This run uses the ASAP7 PDK with modified .lib files. The gates' delay, capacitance and power values were changed, so the results differ from those of the original ASAP7. The other PDK files (.lef, .gds, wire RC) are unchanged.

[src/rtl/pingpong_buf_ctrl.sv]
// -----------------------------------------------------------------------------
// pingpong_buf_ctrl
// Sequences two DEPTH-entry RGB line buffers as a ping-pong pair: the pixel
// source fills one buffer while the display side drains the other.
//
// Ports
//   Clock, Reset          : system clock, asynchronous active-high reset
//   PixIn/PixInValid      : source pixel and its valid strobe
//   PixInReady            : controller accepts PixIn this cycle
//   PixOutReq             : display requests the next pixel
//   PixOutValid/PixOutSel : requested pixel present on the selected buffer output
//   Underrun              : one-cycle pulse, request arrived with no full buffer
//   BufferIn              : write data shared by both buffers
//   Addr1/WE1/RE1         : Buffer1 control
//   Addr2/WE2/RE2         : Buffer2 control
//   UnderrunCount         : saturating underrun counter (only with UNDERRUN_CNT_EN)
//
// Optional feature macro: UNDERRUN_CNT_EN
// -----------------------------------------------------------------------------
module pingpong_buf_ctrl #(
    parameter int DEPTH  = 100,
    parameter int ADDR_W = 7
) (
    input  logic              Clock,
    input  logic              Reset,
    input  logic [23:0]       PixIn,
    input  logic              PixInValid,
    output logic              PixInReady,
    input  logic              PixOutReq,
    output logic              PixOutValid,
    output logic              PixOutSel,
    output logic              Underrun,
    output logic [23:0]       BufferIn,
    output logic [ADDR_W-1:0] Addr1,
    output logic              WE1,
    output logic              RE1,
    output logic [ADDR_W-1:0] Addr2,
    output logic              WE2,
    output logic              RE2
`ifdef UNDERRUN_CNT_EN
    ,
    output logic [15:0]       UnderrunCount
`endif
);

    localparam logic [ADDR_W-1:0] PTR_LAST = ADDR_W'(DEPTH - 1);
    localparam logic [ADDR_W-1:0] PTR_ONE  = ADDR_W'(1);
    localparam logic [ADDR_W-1:0] PTR_ZERO = ADDR_W'(0);

    // Pointer/flag state
    logic              wbuf_q, wbuf_d;
    logic [ADDR_W-1:0] wptr_q, wptr_d;
    logic              rbuf_q, rbuf_d;
    logic [ADDR_W-1:0] rptr_q, rptr_d;
    logic [1:0]        full_q, full_d;

    // Registered buffer-side outputs
    logic              we1_q, we1_d, we2_q, we2_d;
    logic              re1_q, re1_d, re2_q, re2_d;
    logic [ADDR_W-1:0] addr1_q, addr1_d, addr2_q, addr2_d;
    logic [23:0]       buf_in_q, buf_in_d;

    // Read pipeline: stage 1 marks RE cycle, stage 2 is the data-valid cycle
    logic              rd_pend_q, rd_pend_d;
    logic              rd_sel_q, rd_sel_d;
    logic              out_valid_q, out_valid_d;
    logic              out_sel_q, out_sel_d;
    logic              underrun_q, underrun_d;

    logic              accept_s;
    logic              issue_s;

    assign PixInReady = ~full_q[wbuf_q];
    assign accept_s   = PixInValid & ~full_q[wbuf_q];
    assign issue_s    = PixOutReq & full_q[rbuf_q];

    // Next-state for pointers, flags and registered outputs
    always_comb begin
        wbuf_d      = wbuf_q;
        wptr_d      = wptr_q;
        rbuf_d      = rbuf_q;
        rptr_d      = rptr_q;
        full_d      = full_q;
        we1_d       = 1'b0;
        we2_d       = 1'b0;
        re1_d       = 1'b0;
        re2_d       = 1'b0;
        addr1_d     = addr1_q;
        addr2_d     = addr2_q;
        buf_in_d    = buf_in_q;
        rd_pend_d   = issue_s;
        rd_sel_d    = rd_sel_q;
        out_valid_d = rd_pend_q;
        out_sel_d   = out_sel_q;
        underrun_d  = PixOutReq & ~full_q[rbuf_q];

        if (accept_s) begin
            buf_in_d = PixIn;
            if (wbuf_q) begin
                we2_d   = 1'b1;
                addr2_d = wptr_q;
            end else begin
                we1_d   = 1'b1;
                addr1_d = wptr_q;
            end
            if (wptr_q == PTR_LAST) begin
                full_d[wbuf_q] = 1'b1;
                wbuf_d         = ~wbuf_q;
                wptr_d         = PTR_ZERO;
            end else begin
                wptr_d = wptr_q + PTR_ONE;
            end
        end else begin
            wptr_d = wptr_q;
        end

        // A read always targets the other buffer than a same-cycle write,
        // so the address updates below never collide with the ones above.
        if (issue_s) begin
            rd_sel_d = rbuf_q;
            if (rbuf_q) begin
                re2_d   = 1'b1;
                addr2_d = rptr_q;
            end else begin
                re1_d   = 1'b1;
                addr1_d = rptr_q;
            end
            if (rptr_q == PTR_LAST) begin
                full_d[rbuf_q] = 1'b0;
                rbuf_d         = ~rbuf_q;
                rptr_d         = PTR_ZERO;
            end else begin
                rptr_d = rptr_q + PTR_ONE;
            end
        end else begin
            rptr_d = rptr_q;
        end

        if (rd_pend_q) begin
            out_sel_d = rd_sel_q;
        end else begin
            out_sel_d = out_sel_q;
        end
    end

    // State and output registers
    always_ff @(posedge Clock or posedge Reset) begin
        if (Reset) begin
            wbuf_q      <= 1'b0;
            wptr_q      <= PTR_ZERO;
            rbuf_q      <= 1'b0;
            rptr_q      <= PTR_ZERO;
            full_q      <= 2'b00;
            we1_q       <= 1'b0;
            we2_q       <= 1'b0;
            re1_q       <= 1'b0;
            re2_q       <= 1'b0;
            addr1_q     <= PTR_ZERO;
            addr2_q     <= PTR_ZERO;
            buf_in_q    <= 24'h000000;
            rd_pend_q   <= 1'b0;
            rd_sel_q    <= 1'b0;
            out_valid_q <= 1'b0;
            out_sel_q   <= 1'b0;
            underrun_q  <= 1'b0;
        end else begin
            wbuf_q      <= wbuf_d;
            wptr_q      <= wptr_d;
            rbuf_q      <= rbuf_d;
            rptr_q      <= rptr_d;
            full_q      <= full_d;
            we1_q       <= we1_d;
            we2_q       <= we2_d;
            re1_q       <= re1_d;
            re2_q       <= re2_d;
            addr1_q     <= addr1_d;
            addr2_q     <= addr2_d;
            buf_in_q    <= buf_in_d;
            rd_pend_q   <= rd_pend_d;
            rd_sel_q    <= rd_sel_d;
            out_valid_q <= out_valid_d;
            out_sel_q   <= out_sel_d;
            underrun_q  <= underrun_d;
        end
    end

    assign WE1         = we1_q;
    assign WE2         = we2_q;
    assign RE1         = re1_q;
    assign RE2         = re2_q;
    assign Addr1       = addr1_q;
    assign Addr2       = addr2_q;
    assign BufferIn    = buf_in_q;
    assign PixOutValid = out_valid_q;
    assign PixOutSel   = out_sel_q;
    assign Underrun    = underrun_q;

`ifdef UNDERRUN_CNT_EN
    logic [15:0] ucnt_q, ucnt_d;

    // Counter steps on the same edge that raises Underrun, so both agree
    always_comb begin
        ucnt_d = ucnt_q;
        if (underrun_d && (ucnt_q != 16'hFFFF)) begin
            ucnt_d = ucnt_q + 16'd1;
        end else begin
            ucnt_d = ucnt_q;
        end
    end

    // Underrun counter register, cleared only by Reset
    always_ff @(posedge Clock or posedge Reset) begin
        if (Reset) begin
            ucnt_q <= 16'h0000;
        end else begin
            ucnt_q <= ucnt_d;
        end
    end

    assign UnderrunCount = ucnt_q;
`endif

endmodule
[config.mk]
export PLATFORM = asap7
export DESIGN_NAME = pingpong_buf_ctrl
export DESIGN_NICKNAME = d
export VERILOG_FILES = /design/src/rtl/pingpong_buf_ctrl.sv
export SDC_FILE = /design/constraint.sdc
export NUM_CORES = 1
export LEC_CHECK = 0
export BUFFER_PORTS_ARGS = -buffer_cell BUFx2_ASAP7_75t_R
export CORE_ASPECT_RATIO = 1.75
export CORE_MARGIN = 1
export CORE_UTILIZATION = 25
export CORNER = TC
export CTS_BUF_LIST = BUFx4_ASAP7_75t_R
export DETAILED_ROUTE_END_ITERATION = 8
export PLACE_DENSITY = 0.55
export SLEW_MARGIN = 30
export SYNTH_ARGS = -nofsm -noshare
export SYNTH_HDL_FRONTEND = slang
export SYNTH_SLANG_ARGS = --single-unit
export TC_NLDM_LIB_FILES = /design/modified/asap7sc7p5t_AO_RVT_TT_nldm_211120.lib /design/modified/asap7sc7p5t_INVBUF_RVT_TT_nldm_220122.lib /design/modified/asap7sc7p5t_OA_RVT_TT_nldm_211120.lib /design/modified/asap7sc7p5t_SIMPLE_RVT_TT_nldm_211120.lib /design/modified/asap7sc7p5t_SEQ_RVT_TT_nldm_220123.lib
export TNS_END_PERCENT = 20
[constraint.sdc]
# times in ps, capacitances in fF
create_clock -name Clock -period 490 [get_ports Clock]
set_clock_uncertainty 10 [all_clocks]
set_input_delay 49 -clock Clock [delete_from_list [all_inputs] [get_ports Clock]]
set_output_delay 49 -clock Clock [all_outputs]
set_load 0.5 [all_outputs]
[asap7_excerpts/config.mk]
# Some lines of asap7/config.mk
# A value set with ?= is a default, which the design's own settings replace.
export DONT_USE_CELLS          = *x1p*_ASAP7* *xp*_ASAP7*
export DONT_USE_CELLS          += SDF* ICG*
export IO_PLACER_H             ?= M4
export IO_PLACER_V             ?= M5
export PLACE_DENSITY ?= 0.60
export MIN_ROUTING_LAYER       ?= M2
export MIN_CLK_ROUTING_LAYER   ?= M4
export MAX_ROUTING_LAYER       ?= M7
[asap7_excerpts/tech.lef]
# Some lines of asap7/lef/asap7_tech_1x_201209.lef
LAYER M2
  TYPE ROUTING ;
  DIRECTION HORIZONTAL ;
  WIDTH 0.018 ;
  PITCH 0.045 0.036 ;
END M2
LAYER M3
  TYPE ROUTING ;
  DIRECTION VERTICAL ;
  PITCH 0.036 ;
  WIDTH 0.018 ;
END M3
LAYER M4
  TYPE ROUTING ;
  DIRECTION HORIZONTAL ;
  PITCH 0.048 ;
  WIDTH 0.024 ;
END M4
LAYER M5
  TYPE ROUTING ;
  DIRECTION VERTICAL ;
  PITCH 0.048 ;
  WIDTH 0.024 ;
END M5
LAYER M6
  TYPE ROUTING ;
  DIRECTION HORIZONTAL ;
  PITCH 0.064 ;
  WIDTH 0.032 ;
END M6
LAYER M7
  TYPE ROUTING ;
  DIRECTION VERTICAL ;
  PITCH 0.064 ;
  WIDTH 0.032 ;
  TYPE ROUTING ;
  DIRECTION VERTICAL ;
END M7
# Some lines of asap7/lef/asap7sc7p5t_28_R_1x_220121a.lef
SITE asap7sc7p5t
  CLASS CORE ;
  SIZE 0.054 BY 0.270 ;
END asap7sc7p5t
[asap7_excerpts/setRC.tcl]
# Some lines of asap7/setRC.tcl
# kohm/um and fF/um, for estimates until the routed wires are extracted.
set_layer_rc -layer M2 -resistance 4.62311E-02 -capacitance 1.84542E-01
set_layer_rc -layer M3 -resistance 3.63251E-02 -capacitance 1.53955E-01
set_layer_rc -layer M4 -resistance 2.03083E-02 -capacitance 1.89434E-01
set_layer_rc -layer M5 -resistance 1.93005E-02 -capacitance 1.71593E-01
set_layer_rc -layer M6 -resistance 1.18619E-02 -capacitance 1.76146E-01
set_layer_rc -layer M7 -resistance 1.25311E-02 -capacitance 1.47030E-01
set_wire_rc -signal -resistance 3.23151E-02 -capacitance 1.73323E-01
set_wire_rc -clock -resistance 5.13971E-02 -capacitance 1.44549E-01
[asap7_excerpts/modified/cells.lib]
/* Modified .lib (not the original ASAP7 values) */
/* An excerpt, not the whole library; the values are the modified ones that the flow read. It holds,
   for a selection of cell families, the type with the most total area after synthesis of run 1. It
   also covers part of the worst setup path after layout of run 1. Some of that path's arcs have
   their delay table, with only the index points near the path's slews and loads. Of an arc's
   conditions, only those that set its delay on the path are kept. The other tables are samples, cut
   to their first index points. Units and nominal conditions, the same in each file, are given once.
   Everything else is left out. */
/* /design/modified/asap7sc7p5t_AO_RVT_TT_nldm_211120.lib (modified) */
library (asap7sc7p5t_AO_RVT_TT_nldm_211120) {
  delay_model : table_lookup;
  capacitive_load_unit (1,ff);
  leakage_power_unit : "1pW";
  time_unit : "1ps";
  voltage_unit : "1V";
  input_threshold_pct_fall : 50;
  input_threshold_pct_rise : 50;
  nom_voltage : 0.7;
  output_threshold_pct_fall : 50;
  output_threshold_pct_rise : 50;
  slew_lower_threshold_pct_fall : 10;
  slew_lower_threshold_pct_rise : 10;
  slew_upper_threshold_pct_fall : 90;
  slew_upper_threshold_pct_rise : 90;
  lu_table_template (delay_template_7x7_x1) {
    variable_1 : input_net_transition;
    variable_2 : total_output_net_capacitance;
  }
  power_lut_template (power_template_7x7_x1) {
    variable_1 : input_transition_time;
    variable_2 : total_output_net_capacitance;
  }
  cell (AO21x1_ASAP7_75t_R) {
    area : 0.08748;
    leakage_power () {
      value : 158.946;
    }
    pin (Y) {
      direction : output;
      function : "(A1 * A2) + (B)";
      max_capacitance : 46.08;
      timing () {
        related_pin : "A1";
        timing_sense : positive_unate;
        timing_type : combinational;
        cell_rise (delay_template_7x7_x1) {
          index_1 ("5, 10");
          index_2 ("0.72, 1.44, 2.88");
          values ( \
            "12.4531, 14.8973, 19.3387", \
            "13.2806, 15.7236, 20.1609" \
          );
        }
      }
      internal_power () {
        related_pin : "B";
        when : "(!A1 * !A2)";
        rise_power (power_template_7x7_x1) {
          index_1 ("5, 10");
          index_2 ("0.72, 1.44, 2.88");
          values ( \
            "0.0879326, 0.0914596, 0.0943472", \
            "0.0843134, 0.0876412, 0.0906349" \
          );
        }
      }
    }
    pin (A1) {
      direction : input;
      capacitance : 0.44482;
      rise_capacitance : 0.44482;
      fall_capacitance : 0.437983;
    }
    pin (A2) {
      direction : input;
      capacitance : 0.456016;
      rise_capacitance : 0.456016;
      fall_capacitance : 0.455688;
    }
    pin (B) {
      direction : input;
      capacitance : 0.45659;
      rise_capacitance : 0.451608;
      fall_capacitance : 0.45659;
    }
  }
}
/* /design/modified/asap7sc7p5t_INVBUF_RVT_TT_nldm_220122.lib (modified) */
library (asap7sc7p5t_INVBUF_RVT_TT_nldm_211120) {
  lu_table_template (delay_template_7x7_x1) {
    variable_1 : input_net_transition;
    variable_2 : total_output_net_capacitance;
  }
  power_lut_template (power_template_7x7_x1) {
    variable_1 : input_transition_time;
    variable_2 : total_output_net_capacitance;
  }
  cell (BUFx2_ASAP7_75t_R) {
    area : 0.0729;
    leakage_power () {
      value : 115.962;
    }
    pin (Y) {
      direction : output;
      function : "A";
      max_capacitance : 92.16;
      timing () {
        related_pin : "A";
        timing_sense : positive_unate;
        timing_type : combinational;
        cell_rise (delay_template_7x7_x1) {
          index_1 ("5, 10");
          index_2 ("1.44, 2.88");
          values ( \
            "13.5399, 16.1908", \
            "14.9612, 17.5564" \
          );
        }
      }
    }
    pin (A) {
      direction : input;
      capacitance : 0.470166;
      rise_capacitance : 0.470166;
      fall_capacitance : 0.470122;
    }
  }
  cell (INVx1_ASAP7_75t_R) {
    area : 0.04374;
    leakage_power () {
      value : 38.3691;
    }
    pin (Y) {
      direction : output;
      function : "!A";
      max_capacitance : 46.08;
      timing () {
        related_pin : "A";
        timing_sense : negative_unate;
        timing_type : combinational;
        cell_rise (delay_template_7x7_x1) {
          index_1 ("5, 10, 20");
          index_2 ("0.72, 1.44, 2.88");
          values ( \
            "6.56179, 9.34919, 14.7967", \
            "8.26439, 11.0351, 16.4473", \
            "11.0135, 14.5052, 20.1064" \
          );
        }
      }
      internal_power () {
        related_pin : "A";
        rise_power (power_template_7x7_x1) {
          index_1 ("5, 10, 20");
          index_2 ("0.72, 1.44, 2.88");
          values ( \
            "0.122792, 0.126005, 0.128175", \
            "0.117399, 0.12043, 0.121359", \
            "0.115509, 0.117425, 0.121233" \
          );
        }
      }
    }
    pin (A) {
      direction : input;
      capacitance : 0.495942;
      rise_capacitance : 0.495942;
      fall_capacitance : 0.495718;
    }
  }
}
/* /design/modified/asap7sc7p5t_OA_RVT_TT_nldm_211120.lib (modified) */
library (asap7sc7p5t_OA_RVT_TT_nldm_211120) {
  lu_table_template (delay_template_7x7_x1) {
    variable_1 : input_net_transition;
    variable_2 : total_output_net_capacitance;
  }
  cell (OA211x2_ASAP7_75t_R) {
    area : 0.11664;
    leakage_power () {
      value : 228.162;
    }
    pin (Y) {
      direction : output;
      function : "(A1 * B * C) + (A2 * B * C)";
      max_capacitance : 92.16;
    }
    pin (A1) {
      direction : input;
      capacitance : 0.429521;
      rise_capacitance : 0.425148;
      fall_capacitance : 0.429521;
    }
    pin (A2) {
      direction : input;
      capacitance : 0.454879;
      rise_capacitance : 0.454653;
      fall_capacitance : 0.454879;
    }
    pin (B) {
      direction : input;
      capacitance : 0.346555;
      rise_capacitance : 0.346555;
      fall_capacitance : 0.341043;
    }
    pin (C) {
      direction : input;
      capacitance : 0.35592;
      rise_capacitance : 0.35592;
      fall_capacitance : 0.348353;
    }
  }
  cell (OA31x2_ASAP7_75t_R) {
    area : 0.2187;
    pin (Y) {
      direction : output;
      function : "(A1 * B1) + (A2 * B1) + (A3 * B1)";
      max_capacitance : 92.16;
      timing () {
        related_pin : "B1";
        timing_sense : positive_unate;
        timing_type : combinational;
        when : "(A1 * !A2 * !A3)";
        cell_fall (delay_template_7x7_x1) {
          index_1 ("20, 40");
          index_2 ("5.76, 11.52, 23.04, 46.08");
          values ( \
            "36.1188, 45.2192, 61.7012, 93.6776", \
            "42.3943, 51.4145, 67.9142, 99.8988" \
          );
        }
      }
    }
    pin (A1) {
      direction : input;
      capacitance : 0.775945;
      rise_capacitance : 0.761695;
      fall_capacitance : 0.775945;
    }
    pin (A2) {
      direction : input;
      capacitance : 0.779959;
      rise_capacitance : 0.767136;
      fall_capacitance : 0.779959;
    }
    pin (A3) {
      direction : input;
      capacitance : 0.936003;
      rise_capacitance : 0.936003;
      fall_capacitance : 0.93471;
    }
    pin (B1) {
      direction : input;
      capacitance : 0.441584;
      rise_capacitance : 0.441584;
      fall_capacitance : 0.434763;
    }
  }
}
/* /design/modified/asap7sc7p5t_SIMPLE_RVT_TT_nldm_211120.lib (modified) */
library (asap7sc7p5t_SIMPLE_RVT_TT_nldm_211120) {
  lu_table_template (delay_template_7x7_x1) {
    variable_1 : input_net_transition;
    variable_2 : total_output_net_capacitance;
  }
  cell (AND2x2_ASAP7_75t_R) {
    area : 0.08748;
    leakage_power () {
      value : 197.718;
    }
    pin (Y) {
      direction : output;
      function : "(A * B)";
      max_capacitance : 92.16;
      timing () {
        related_pin : "A";
        timing_sense : positive_unate;
        timing_type : combinational;
        cell_rise (delay_template_7x7_x1) {
          index_1 ("5, 10");
          index_2 ("1.44, 2.88");
          values ( \
            "17.267, 20.451", \
            "18.3433, 21.5178" \
          );
        }
      }
    }
    pin (A) {
      direction : input;
      capacitance : 0.391494;
      rise_capacitance : 0.391494;
      fall_capacitance : 0.380783;
    }
    pin (B) {
      direction : input;
      capacitance : 0.426321;
      rise_capacitance : 0.42608;
      fall_capacitance : 0.426321;
    }
  }
  cell (NAND2x1_ASAP7_75t_R) {
    area : 0.08748;
    leakage_power () {
      value : 142.327;
    }
    pin (Y) {
      direction : output;
      function : "(!A) + (!B)";
      max_capacitance : 46.08;
    }
    pin (A) {
      direction : input;
      capacitance : 0.683226;
      rise_capacitance : 0.683226;
      fall_capacitance : 0.65824;
    }
    pin (B) {
      direction : input;
      capacitance : 0.683328;
      rise_capacitance : 0.682302;
      fall_capacitance : 0.683328;
    }
  }
  cell (NAND3x2_ASAP7_75t_R) {
    area : 0.2916;
    pin (Y) {
      direction : output;
      function : "(!A) + (!B) + (!C)";
      max_capacitance : 92.16;
      timing () {
        related_pin : "A";
        timing_sense : negative_unate;
        timing_type : combinational;
        cell_fall (delay_template_7x7_x1) {
          index_1 ("40, 80");
          index_2 ("2.88, 5.76, 11.52, 23.04");
          values ( \
            "14.0841, 19.0192, 26.7395, 40.0039", \
            "17.4491, 24.0845, 34.3631, 50.3306" \
          );
        }
      }
    }
    pin (A) {
      direction : input;
      capacitance : 1.82425;
      rise_capacitance : 1.81859;
      fall_capacitance : 1.82425;
    }
    pin (B) {
      direction : input;
      capacitance : 1.78322;
      rise_capacitance : 1.78322;
      fall_capacitance : 1.71297;
    }
    pin (C) {
      direction : input;
      capacitance : 1.64542;
      rise_capacitance : 1.64542;
      fall_capacitance : 1.56473;
    }
  }
  cell (NOR2x1_ASAP7_75t_R) {
    area : 0.08748;
    leakage_power () {
      value : 116.529;
    }
    pin (Y) {
      direction : output;
      function : "(!A * !B)";
      max_capacitance : 46.08;
      timing () {
        related_pin : "A";
        timing_sense : negative_unate;
        timing_type : combinational;
        cell_rise (delay_template_7x7_x1) {
          index_1 ("5, 10");
          index_2 ("0.72, 1.44");
          values ( \
            "9.59102, 12.4904", \
            "11.1448, 14.0671" \
          );
        }
      }
    }
    pin (A) {
      direction : input;
      capacitance : 0.720979;
      rise_capacitance : 0.693895;
      fall_capacitance : 0.720979;
    }
    pin (B) {
      direction : input;
      capacitance : 0.73237;
      rise_capacitance : 0.73237;
      fall_capacitance : 0.730591;
    }
  }
  cell (OR3x1_ASAP7_75t_R) {
    area : 0.08748;
    leakage_power () {
      value : 102.738;
    }
    pin (Y) {
      direction : output;
      function : "(A) + (B) + (C)";
      max_capacitance : 46.08;
      timing () {
        related_pin : "C";
        timing_sense : positive_unate;
        timing_type : combinational;
        cell_fall (delay_template_7x7_x1) {
          index_1 ("10, 20, 40, 80");
          index_2 ("0.72, 1.44, 2.88, 5.76, 11.52");
          values ( \
            "25.5851, 28.7503, 33.9865, 43.0175, 59.8565", \
            "27.423, 30.5838, 35.7983, 44.8588, 61.6977", \
            "30.6684, 33.8603, 39.1109, 48.1459, 65.0196", \
            "35.3153, 38.6428, 44.0758, 53.2677, 70.2363" \
          );
        }
      }
    }
    pin (A) {
      direction : input;
      capacitance : 0.502783;
      rise_capacitance : 0.502783;
      fall_capacitance : 0.501;
    }
    pin (B) {
      direction : input;
      capacitance : 0.470103;
      rise_capacitance : 0.460482;
      fall_capacitance : 0.470103;
    }
    pin (C) {
      direction : input;
      capacitance : 0.470346;
      rise_capacitance : 0.459827;
      fall_capacitance : 0.470346;
    }
  }
  cell (TIEHIx1_ASAP7_75t_R) {
    area : 0.04374;
    leakage_power () {
      value : 0.745308;
    }
    pin (H) {
      direction : output;
      function : "1";
    }
  }
  cell (XNOR2x2_ASAP7_75t_R) {
    area : 0.16038;
    leakage_power () {
      value : 290.941;
    }
    pin (Y) {
      direction : output;
      function : "(A * B) + (!A * !B)";
      max_capacitance : 92.16;
    }
    pin (A) {
      direction : input;
      capacitance : 0.758671;
      rise_capacitance : 0.755347;
      fall_capacitance : 0.758671;
    }
    pin (B) {
      direction : input;
      capacitance : 0.733471;
      rise_capacitance : 0.733471;
      fall_capacitance : 0.651901;
    }
  }
  cell (XOR2x2_ASAP7_75t_R) {
    area : 0.16038;
    pin (Y) {
      direction : output;
      function : "(A * !B) + (!A * B)";
      max_capacitance : 92.16;
      timing () {
        related_pin : "B";
        timing_sense : negative_unate;
        timing_type : combinational;
        when : "A";
        cell_rise (delay_template_7x7_x1) {
          index_1 ("10, 20, 40");
          index_2 ("1.44, 2.88");
          values ( \
            "25.7062, 28.5491", \
            "28.3046, 31.1471", \
            "32.7118, 35.6037" \
          );
        }
      }
    }
    pin (A) {
      direction : input;
      capacitance : 0.718253;
      rise_capacitance : 0.654535;
      fall_capacitance : 0.718253;
    }
    pin (B) {
      direction : input;
      capacitance : 0.758184;
      rise_capacitance : 0.758184;
      fall_capacitance : 0.752183;
    }
  }
}
/* /design/modified/asap7sc7p5t_SEQ_RVT_TT_nldm_220123.lib (modified) */
library (asap7sc7p5t_SEQ_RVT_TT_nldm_220123) {
  lu_table_template (delay_template_7x7) {
    variable_1 : input_net_transition;
    variable_2 : total_output_net_capacitance;
  }
  power_lut_template (passive_power_template_7x1) {
    variable_1 : input_transition_time;
  }
  cell (DFFASRHQNx1_ASAP7_75t_R) {
    area : 0.37908;
    leakage_power () {
      value : 274.127;
    }
    pin (QN) {
      direction : output;
      function : "IQN";
      max_capacitance : 46.08;
      timing () {
        related_pin : "CLK";
        timing_sense : non_unate;
        timing_type : rising_edge;
        cell_rise (delay_template_7x7) {
          index_1 ("10, 20, 40");
          index_2 ("2.88, 5.76");
          values ( \
            "46.044, 55.7785", \
            "48.3648, 58.0959", \
            "52.2109, 61.9448" \
          );
        }
      }
    }
    pin (CLK) {
      direction : input;
      capacitance : 0.416609;
      rise_capacitance : 0.416609;
      fall_capacitance : 0.414986;
      internal_power () {
        when : "(!D * !RESETN * !SETN * !QN)";
        rise_power (passive_power_template_7x1) {
          index_1 ("5, 10, 20");
          values ( \
            "0.275024, 0.272031, 0.267005" \
          );
        }
      }
    }
    pin (D) {
      direction : input;
      capacitance : 0.505511;
      rise_capacitance : 0.505511;
      fall_capacitance : 0.50288;
    }
    pin (RESETN) {
      direction : input;
      capacitance : 0.665811;
      rise_capacitance : 0.665811;
      fall_capacitance : 0.663592;
    }
    pin (SETN) {
      direction : input;
      capacitance : 0.971505;
      rise_capacitance : 0.969516;
      fall_capacitance : 0.971505;
    }
    ff (IQN,IQNN) {
      clear : "!SETN";
      clocked_on : "CLK";
      next_state : "!D";
      preset : "!RESETN";
    }
  }
}
# results with the modified .lib
# Yosys cells after proc, flatten, opt, wreduce, memory -nomap -nowiden
# Cells that the tools add are included.
# classes
addsub	2
n_lt_le_gt_ge	4
eq_ne	2
muxes	30
n_bitwise	10
n_reduce_logical	4
# op_table
cell	n
$mux 7	10
$add 7x1->7 const B	2
$eq 7x7->1 const B	2
$mux 1	14
$mux 2	4
$lt 1x2->1 const B	2
$not 1->1	4
$reduce_and 2->1	2
$and 1x1->1	3
$and 2x2->2	1
$demux 1 s1	2
$ge 1x1->1 const B	2
$logic_and 1x1->1	2
$not 2->2	1
$or 2x2->2	1
# totals
register_bits	65
in_bits	28

# Depth between registers and ports, before layout
# Gate-level depths: netlist of run 1.
# depth
depth_word	10
ltp_mapped	7

# Least setup slack after synthesis of run 1
# OpenSTA, ideal clock, no wires.
# synth_timing
kind	register -> register
from	register wbuf_q
to	register wptr_q[6]
arrival_ps	207.6
t_required_ps	475.1
slack_ps	267.4
stages_incl_launch_ff	8
cell_sequence	DFFASRHQNx1 > NAND3x2 > OA31x2 > BUFx6f > OR5x1 > AO21x1 > OA211x2 > BUFx6f
# synth_via
elab_chain_len	4
# synth_rtl
item	line_no	rtl
start: declaration	51	logic wbuf_q, wbuf_d;
start signal: assignment	167	wbuf_q <= wbuf_d;
$mux 1 (not written as such) (2 in a row)	74	assign accept_s = PixInValid & ~full_q[wbuf_q];
$not 1->1	74	
$and 1x1->1	74	
end signal: assignment	168	wptr_q <= wptr_d;
end: declaration	52	logic [ADDR_W-1:0] wptr_q, wptr_d;
# No other way between the ends. The select of a mux whose other input is x is not followed.
# A chain may end at the register's enable or synchronous reset.

# Final worst setup path of run 1
# layout_timing
from	register wbuf_q
to	register wptr_q[4]
# The elaborated chain is that of the path after synthesis.

# Use of the excerpt's cells after synthesis of run 1
# synth_cells_by_type
lib_cell	n	area_um2
DFFASRHQNx1	65	24.640
AO21x1	41	3.587
INVx1	68	2.974
AND2x2	31	2.712
OA211x2	13	1.516
NAND2x1	16	1.400
XNOR2x2	8	1.283
OR3x1	10	0.875
BUFx2	7	0.510
XOR2x2	2	0.321
NAND3x2	1	0.292
OA31x2	1	0.219
NOR2x1	1	0.087
TIEHIx1	1	0.044
other types (11)	32	3.528
total	297	43.988

# Cell delays on the worst setup path of the routed design of run 1
# With extracted wires. A load is pins plus wire; the timer also models wire resistance, so a delay can differ from the table's value at that load.
# layout_path_start
kind	register -> register
launch_clock_arrival_ps	48.3
# layout_arcs
lib_cell	pins	edge_in_out	input_wire_delay_ps	in_slew_ps	fanout	load_cap_fF	arc_delay_ps
DFFASRHQNx1	CLK->QN	rise->rise	0.0	17.9	6	5.38	56.1
NAND3x2	A->Y	rise->fall	0.3	42.9	9	5.81	19.0
OA31x2	B1->Y	fall->fall	0.6	25.6	29	17.31	52.5
OR3x1	C->Y	fall->fall	1.0	61.6	6	4.07	45.3
OR3x1	C->Y	fall->fall	0.6	32.1	1	0.84	29.9
XOR2x2	B->Y	fall->rise	0.1	11.5	1	0.55	24.3
# layout_path_end
arrival_ps	278.0
t_required_ps	515.3
slack_ps	237.3

# results with the modified .lib
==> results_dict.tcl, run 1 <==
set metrics [dict create \
    clk_pin_slew_ps 18 \
    timing.fmax_mhz 3957 \
    grt_max_degree 66 \
    start_util_pct 25.48 \
    hpwl_um 709.8 \
    io_buffer_count 73 \
    clockBufferDepth 2 \
    cts-root-buf "BUFx4" \
    maxCapViolCount 0 \
    overflow 0 \
    die_x_um 12.03 \
    m4_length_um 73 \
    final-setup-viol-count 0 \
    synth_ff_type "DFFASRHQNx1" \
    period_share_pct 51.57 \
    wl_per_cell_um 1.698 \
    dieHeight_um 19.55 \
    dr_wl_m3_um 501 \
    clock_latency_ps 48 \
    seq_area_frac_synth_pct 56.02 \
    core_area_sq_um 172.6 \
    p_leak_nw 34.59 \
    drive_gt1_share_pct 35.37 \
    worstPathRequired_ps 515 \
    netlist_area_sq_um 43.99 \
    antenna_left 0 \
    timing_hold_violations_final 0 \
    rows 64 \
    vias 3035 \
    final_max_slew_viol_count 0 \
    via_per_inst 5.334 \
    worst_slack_ps 237.3 \
    dieArea_sq_um 235.1 \
    r2r_start "wbuf_q$_DFFE_PP0P_" \
    postCtsSetupBuffers 0 \
    fin_tns_setup_ps 0 \
    first_pass_iters 3 \
    tritoncts "built" \
    max-vdd-ir-drop_uv 1873 \
    yosysUniqueCellTypes 25 \
    fin_cells 569 \
    status "finished clean" \
    antenna_cells 0 \
    place.gp.congestion 0.4972 \
    wirelength_um 966 \
    cts.repair.resized 0 \
    htreeDepth 3 \
    cts_buffers 9 \
    synthCells 297 \
    final_common_cell "BUFx2" \
    finish.utilization_pct 32.74 \
    drt-initial-drc-count 74 \
    clkSinkCount 65 \
    crit_fanout 29 \
    synth_seq_cells 65 \
    ys_async_sr_fraction_pct 100.0 \
    preCtsSetupSlack_ps 231.2 \
    startpoint "wbuf_q$_DFFE_PP0P_" \
    m2_length_um 334 \
    power_per_cell_area_nw_per_um2 8738 \
    slew_headroom_pct 41.62 \
    min_from "PixIn[3]" \
    min_period_ps 252.7 \
    nets 464 \
    final_cell_mix "73 x BUFx2, 67 x INVx1, 65 x DFFASRHQNx1, 65 x TIEHIx1, 41 x AO21x1" \
    syn2layout_area_growth_pct 28.47 \
    dp_cells 553 \
    io_pins 74 \
    synth_warnings 1 \
    grt_pass1_vias 3032 \
    rsz0062_at_grt "false" \
    drc 0 \
    syn_area_per_cell_sq_um 0.1481 \
    grtUsageTotal_pct 5.211 \
    grt_pass1_wl_um 1541 \
    arrival_ps 278 \
    hold_buffers 0 \
    path_class "reg2reg" \
    cp-start-kind "flip-flop" \
    setup.worst_path.end_class "flip-flop" \
    worst_pin_slew_ps 186.8 \
    hold_class "in2reg" \
]
critical path, cell delays in order (launching register included):
cell         delay (ps)
DFFASRHQNx1          56
NAND3x2              19
OA31x2               52
OR3x1                45
OR3x1                30
XOR2x2               24
synth_stat cells (2+ instances only):
library cell   n  area share (%)
INVx1         68             6.8
DFFASRHQNx1   65              56
AO21x1        41             8.2
AND2x2        31             6.2
NAND2x1       16             3.2
OA211x2       13             3.4
OR3x1         10             2.0
XNOR2x2        8             2.9
BUFx2          7             1.2
AND3x1         5            0.99
OA21x2         5             1.2
OR4x1          5             1.2
OAI21x1        4             1.1
OR2x2          3            0.60
OR5x1          3            0.80
AO221x1        2            0.66
BUFx6f         2            0.66
XOR2x2         2            0.73
registers in the layout (all words and copies together), names as in the netlist, 2 cells and up:
name,cells
BufferIn,24
Addr1,7
Addr2,7
rptr_q,7
wptr_q,7
full_q,2
cells by family after synthesis:
logic type      after synthesis  share of synthesized area [%]
buf+inv                      78                          8.717
flops                        65                          56.02
xor+xnor                     10                          3.646
other cells                   1                        0.09944
compound gates               68                          15.78
simple gates                 75                          15.74
metrics by stage:
step           hold WS [ps]  power [W]  area, sq um
6_report              5.993  0.0004938        56.51
5_1_grt               3.151  0.0005153        56.51
4_1_cts               4.703  0.0004987        56.51
3_5_place_dp          29.92  0.0003977        55.07
3_3_place_gp          29.86  0.0003963        55.05
2_1_floorplan         27.97  0.0003461        46.79
area by class of cell:
cell class | count | area, sq um
Timing Repair Buffer | 73 | 5.322
Clock buffer | 9 | 0.9185
Tie cell | 65 | 2.843
Sequential cell | 65 | 24.64
Inverter | 69 | 3.062
Fill cell | 884 | 116.1
Tap cell | 128 | 3.732
Clock inverter | 7 | 0.5249
Multi-Input combinational cell | 153 | 15.47
where the power goes:
part	internal, W	total, W	leakage, nW	switching (W)
Combinational	0.0000957	0.000165	22.6	0.0000697
Clock	0.0000441	0.000100	1.34	0.0000559
Sequential	0.000200	0.000228	10.6	0.0000282
worst paths after layout:
check | cells past startpoint | end | slack [ps]
min | 2 | BufferIn[3]$_DFFE_PP0P_ | 6
min reg2reg | 1 | PixOutValid$_DFF_PP0_ | 29
max in group asynchronous | 2 | BufferIn[15]$_DFFE_PP0P_ | 394
max reg2reg | 5 | wptr_q[4]$_DFFE_PP0P_ | 237
max | 5 | wptr_q[4]$_DFFE_PP0P_ | 237
min in group asynchronous | 2 | RE2$_DFF_PP0_ | 29
routing by layer:
| layer | track usage [%] | share of wire, % | vias to the layer above |
|---|---|---|---|
| M1 | - | - | 1149 |
| M2 | 9.850 | 35 | 1690 |
| M3 | 10.97 | 52 | 142 |
| M4 | 2.074 | 7.6 | 54 |
| M5 | 2.543 | 5.8 | 0 |
| M6 | 0 | 0 | 0 |
| M7 | 0 | 0 | - |
Note: power is estimated with default switching activity, not from simulation.
==> run 2, diff against run 1 <==
- ABC_AREA: default -> 1
- PLACE_DENSITY: 0.55 -> 0.56
- clock period: 490 -> 220 ps (I/O delays scaled with it)
# results with the modified .lib
==> run 2 against run 1 <==
- core utilization is 1.5 points higher
- register-to-register slack worse by 220 ps
- sequential share of layout area shrank 5.3 points
==> results_dict.tcl, run 2 <==
set metrics [dict create \
    status "finished clean" \
    ys_async_sr_fraction_pct 100.0 \
    slew_headroom_pct 72.08 \
    antenna_cells 0 \
    syn_area_per_cell_sq_um 0.1501 \
    final-setup-viol-count 0 \
    fin_tns_setup_ps 0 \
    period_share_pct 90.08 \
    whs_ps 2.564 \
    netlist_area_sq_um 47.72 \
    htreeDepth 3 \
    min_path_cells 3 \
    combPwrFrac_pct 34.9 \
    arrival_ps 223 \
    setup.worst_path.end_class "flip-flop" \
    m2_length_um 301 \
    clockBufferDepth 2 \
    nets 540 \
    synthCells 318 \
    largest_register_ffs 24 \
    netlist_top_cells_count "65 x DFFASRHQNx1, 62 x INVx1, 34 x NOR2x1" \
    min_period_ps 198.2 \
    power.share.clock_pct 19.2 \
    grtUsageTotal_pct 5.112 \
    cts_buffers 9 \
    timing_hold_violations_final 0 \
    power_per_cell_area_nw_per_um2 19140 \
    yosysTopAreaCellShare_pct 51.63 \
    whs_endpoint "WE2$_DFF_PP0_" \
    grt_pass1_wl_um 1602 \
    num-fill-cells 927 \
    worstPathRequired_ps 244 \
    slowest_stage "DFFASRHQNx1" \
    hold_buffers 52 \
    max-vdd-ir-drop_uv 5573 \
    first_pass_iters 4 \
    switching_share_pct 30.67 \
    grt_max_degree 29 \
    final_common_cell "BUFx2" \
    m4_length_um 58 \
    crit_fanout 20 \
    cp_cell_sequence "NAND2x1 > INVx2 > NAND2x2 > NAND2x2 > BUFx3 > NOR2x1 > AO21x1" \
    dr_wl_m3_um 565 \
    place.gp.congestion 0.5133 \
    die_x_um 12.44 \
    clk_pin_slew_ps 18 \
    clock_latency_ps 49 \
    cp-start-kind "flip-flop" \
    cpPeakStageDelay_ps 54 \
    io_buffer_count 73 \
    seqPwrFrac_pct 45.9 \
    vias 3237 \
    worst_pin_slew_ps 89.34 \
    final_cell_mix "125 x BUFx2, 65 x DFFASRHQNx1, 65 x TIEHIx1" \
    postCtsSetupBuffers 0 \
    synth_seq_cells 65 \
    final_max_slew_viol_count 0 \
    overflow 0 \
    clkSinkCount 65 \
    via_per_inst 4.972 \
    switching_power_w 0.0003774 \
    hpwl_um 757.3 \
    cts-root-buf "BUFx4" \
    start_util_pct 25.44 \
    reg2regPathDepth 7 \
    internal_power_w 0.0008529 \
    yosysMostFrequentCell "DFFASRHQNx1" \
    seq_area_frac_synth_pct 51.63 \
    drc 0 \
    synth_warnings 1 \
    multiInputGateArea_sq_um 18.21 \
    rsz0062_at_grt "false" \
    p_leak_nw 48.31 \
    dr.max_layer_used "M5" \
    r2r_slack_ps 22 \
    min_from "PixInValid" \
    dieArea_sq_um 252.3 \
    hold_class "in2reg" \
    grt_pass1_vias 3375 \
    r2r_start "wbuf_q$_DFFE_PP0P_" \
    rows 67 \
    io_pins 74 \
    seqCellArea_sq_um 24.64 \
    path_class "reg2reg" \
    syn2layout_area_growth_pct 34.68 \
    timing.fmax_mhz 5046 \
    r2r-end "BufferIn[1]$_DFFE_PP0P_" \
    yosysUniqueCellTypes 32 \
    synthTopCellsByArea "DFFASRHQNx1 52%, NOR2x1 6.2%, AO21x1 5.9%, INVx1 5.7%, NAND2x1 5.7%" \
    antenna_left 0 \
    tritoncts "built" \
    synth_ff_type "DFFASRHQNx1" \
    drt-initial-drc-count 32 \
    critPathMostFrequentCell "NAND2x2" \
    dieHeight_um 20.28 \
    wl_per_cell_um 1.501 \
    wirelength_um 977 \
    cts.repair.resized 0 \
    drive_gt1_share_pct 34.82 \
    core_area_sq_um 187.6 \
    synth_largest_area_cell "DFFASRHQNx1" \
    maxCapViolCount 0 \
]
==> run 2: cell types whose count changed after synthesis, sizes merged, moves of 11 or more <==
cell	before	now
NOR2	1	37
NAND2	16	35
AND2	31	2
NAND3	1	12
OA211	13	0
==> run 2: per-layer routing <==
| metal | up-vias | track usage, % |
|---|---|---|
| M7 | - | 0 |
| M6 | 0 | 0 |
| M5 | 0 | 2.534 |
| M4 | 53 | 1.517 |
| M3 | 132 | 11.98 |
| M2 | 1768 | 8.547 |
| M1 | 1284 | - |
==> run 2: worst max-delay path by stage <==
stage | from | to | slack [ps] | cells after the start
after detailed placement | wbuf_q$_DFFE_PP0P_ | BufferIn[1]$_DFFE_PP0P_ | 26 | 7
after CTS | wbuf_q$_DFFE_PP0P_ | PixInReady | 21 | 4
after global routing | wbuf_q$_DFFE_PP0P_ | BufferIn[1]$_DFFE_PP0P_ | 13 | 7
after global placement | wbuf_q$_DFFE_PP0P_ | BufferIn[4]$_DFFE_PP0P_ | 31 | 7
final | wbuf_q$_DFFE_PP0P_ | BufferIn[1]$_DFFE_PP0P_ | 22 | 7
after floorplan | Reset | Addr1[0]$_DFF_PP0_ | 41 | 1
==> run 2: power groups by stage <==
stage                     registers (W)  clock network (W)  logic, W
after floorplan                0.000552                  0  0.000302
after global placement         0.000572                  0  0.000415
after detailed placement       0.000574                  0  0.000418
after CTS                      0.000566           0.000243  0.000438
after global routing           0.000572           0.000253  0.000463
final                          0.000564           0.000236  0.000430
==> run 2: metrics by stage <==
step	total power [W]	util [%]	std cells	cell area, sq um	setup slack, ps
4_1_cts	0.001246	34.27	651	64.27	21.26
5_1_grt	0.001288	34.27	651	64.27	13.03
6_report	0.001230	34.27	651	64.27	21.81
2_1_floorplan	0.0008544	-	382	50.52	40.70
3_5_place_dp	0.0009926	31.42	583	58.93	26.36
3_3_place_gp	0.0009873	31.42	583	58.93	31.08
==> run 2: cells by family after synthesis <==
| family | synth area share, % |
|---|---|
| other | 0.09166 |
| AOI/OAI and AO/OA | 12.13 |
| buffers and inverters | 10.11 |
| xor gates and xnor gates | 3.727 |
| and+or+nand+nor | 22.30 |
| DFF | 51.63 |
==> run 2: layout make-up <==
type                    count  share of cell area (%)
clock inverters             5                  0.6579
flip-flops and latches     65                   38.34
multi-input cells         169                   28.33
repair buffers            130                   15.13
clock buffers              11                   1.747
inverters                  72                   5.286
tie cells                  65                   4.424
well taps                 134                   6.080
==> run 2: critical path: cells and delay by family (launching register included) <==
| family | cells | cell delay [ps] |
|---|---|---|
| AND/OR/NAND/NOR | 4 | 65 |
| flip-flops | 1 | 54 |
| buffers and inverters | 2 | 37 |
| AO/OA/AOI/OAI | 1 | 13 |
==> run 3, diff against run 2 <==
- CORE_UTILIZATION: 25 -> 41
- GPL_TIMING_DRIVEN: default -> 1
- PLACE_DENSITY: 0.56 -> 0.76
- SETUP_SLACK_MARGIN: default -> 5.0
# results with the modified .lib
==> run 3 against run 2 <==
- flip-flop and latch count unchanged
- worst setup slack better by 1.1 ps
- clock power down 3%
- global-route usage up 2.0 points
- total power down 0.60%
- non-clock buffer count unchanged
==> results_dict.tcl, run 3 (synthesis gave the netlist of run 2 again) <==
set metrics [dict create \
    start_util_pct 41.96 \
    max-vdd-ir-drop_uv 5031 \
    worst_pin_slew_ps 102.8 \
    core_area_sq_um 113.7 \
    final-setup-viol-count 0 \
    place.gp.congestion 0.5216 \
    drc 0 \
    via_per_inst 5.221 \
    multiInputGateArea_sq_um 18.21 \
    timing_hold_violations_final 0 \
    io_pins 74 \
    drt-initial-drc-count 76 \
    cpPeakStageDelay_ps 54 \
    slew_headroom_pct 67.88 \
    cts.repair.resized 0 \
    fin_tns_setup_ps 0 \
    antenna_left 0 \
    wl_per_cell_um 1.421 \
    final_cell_mix "125 x BUFx2, 65 x DFFASRHQNx1, 65 x TIEHIx1" \
    htreeDepth 3 \
    p_leak_nw 48.17 \
    cts_buffers 9 \
    rows 52 \
    min_period_ps 197.0 \
    timing.fmax_mhz 5075 \
    cp_cell_sequence "NAND2x1 > INVx2 > NAND2x2 > NAND2x2 > BUFx3 > NOR2x1 > AO21x1" \
    path_class "reg2reg" \
    vias 3237 \
    slowest_stage "DFFASRHQNx1" \
    finalInstanceArea_sq_um 63.26 \
    grtUsageTotal_pct 7.109 \
    hold_class "in2async" \
    cp-start-kind "flip-flop" \
    arrival_ps 221 \
    overflow 0 \
    crit_fanout 22 \
    final_common_cell "BUFx2" \
    clockBufferDepth 2 \
    power_per_cell_area_nw_per_um2 19330 \
    grt_pass1_wl_um 1504 \
    seqCellArea_sq_um 24.64 \
    nets 540 \
    use_m3_pct 15.42 \
    crit_family "simple AND/OR/NAND/NOR gates" \
    antenna_cells 0 \
    maxCapViolCount 0 \
    cts-root-buf "BUFx4" \
    dieArea_sq_um 165.2 \
    status "finished clean" \
    io_buffer_count 73 \
    final_max_slew_viol_count 0 \
    syn2layout_area_growth_pct 32.57 \
    largest_register_ffs 24 \
    wirelength_um 881 \
    whs_ps 1.552 \
    grt_util_m2_pct 13.75 \
    drive_gt1_share_pct 34.69 \
    place_area_sq_um 58.00 \
    grt-busiest-layer "M3" \
    clkSinkCount 65 \
    clk_pin_slew_ps 16 \
    num-fill-cells 591 \
    setup.worst_path.end_class "flip-flop" \
    grt_max_degree 27 \
    die_x_um 10.16 \
    grt_pass1_vias 3302 \
    m4_usage_pct 2.319 \
    path_buf_inv 2 \
    dieHeight_um 16.27 \
    clock_latency_ps 47 \
    period_share_pct 89.57 \
    worstPathRequired_ps 244 \
    critPathMostFrequentCell "NAND2x2" \
    first_pass_iters 3 \
    rsz0062_at_grt "false" \
    tritoncts "built" \
    hpwl_um 675.8 \
]
[run 3: changes by cell type in the layout (fill, tap and decap cells not counted)]
cell,change
INVx5,-1
BUFx6f,-1
BUFx4,+1
BUFx3,+1
INVx3,-1
[run 3: path summary, 6_finish.rpt]
kind	from	to	slack, ps	cells past startpoint
setup / recovery	wbuf_q$_DFFE_PP0P_	BufferIn[18]$_DFFE_PP0P_	23	7
hold / removal	Reset	BufferIn[2]$_DFFE_PP0P_	2	3
setup reg to reg	wbuf_q$_DFFE_PP0P_	BufferIn[18]$_DFFE_PP0P_	23	7
hold reg to reg	rd_sel_q$_DFFE_PP0P_	rd_sel_q$_DFFE_PP0P_	28	1
max in group asynchronous	Reset	Addr1[0]$_DFF_PP0_	130	4
min in group Clock	PixIn[1]	BufferIn[1]$_DFFE_PP0P_	7	4
[run 3: cell type report]
cell class	count	area share, %
flip-flops and latches	65	38.95
multi-input cells	169	28.79
repair buffers	130	15.28
inverters	72	5.370
well taps	104	4.794
tie cells	65	4.494
clock buffers	12	1.936
clock inverters	3	0.3918
[run 3: report_power, final]
group          switching [W]  internal, W  leakage [nW]
combinational       0.000186     0.000244          35.4
clock               0.000111     0.000119          1.43
sequential         0.0000690     0.000494          11.4
[run 3: tightest hold or removal path: stages]
cell,delay (ps)
BUFx2,12
BUFx2,13
INVx2,34
[run 3: through the flow]
| stage | total power (W) | std cells | setup WS (ps) | utilization, % |
|---|---|---|---|---|
| 3_5_place_dp | 0.0009856 | 553 | 25.24 | 51.00 |
| 2_1_floorplan | 0.0008544 | 382 | 40.70 | - |
| 4_1_cts | 0.001231 | 620 | 22.37 | 55.63 |
| 5_1_grt | 0.001274 | 620 | 16.27 | 55.63 |
| 6_report | 0.001223 | 620 | 22.95 | 55.63 |
| 3_3_place_gp | 0.0009778 | 553 | 32.64 | 51.00 |
[run 3: timing repair]
action | 4_1_cts | 5_1_grt
endpoints found under the hold margin | 50 | 0
setup buffers | 0 | 0
hold buffers | 52 | 0
[run 3: routing by layer]
metal	vias to the layer above	wire, um
M7	-	0
M6	0	0
M5	0	38
M4	45	72
M3	154	485
M2	1755	285
M1	1283	-
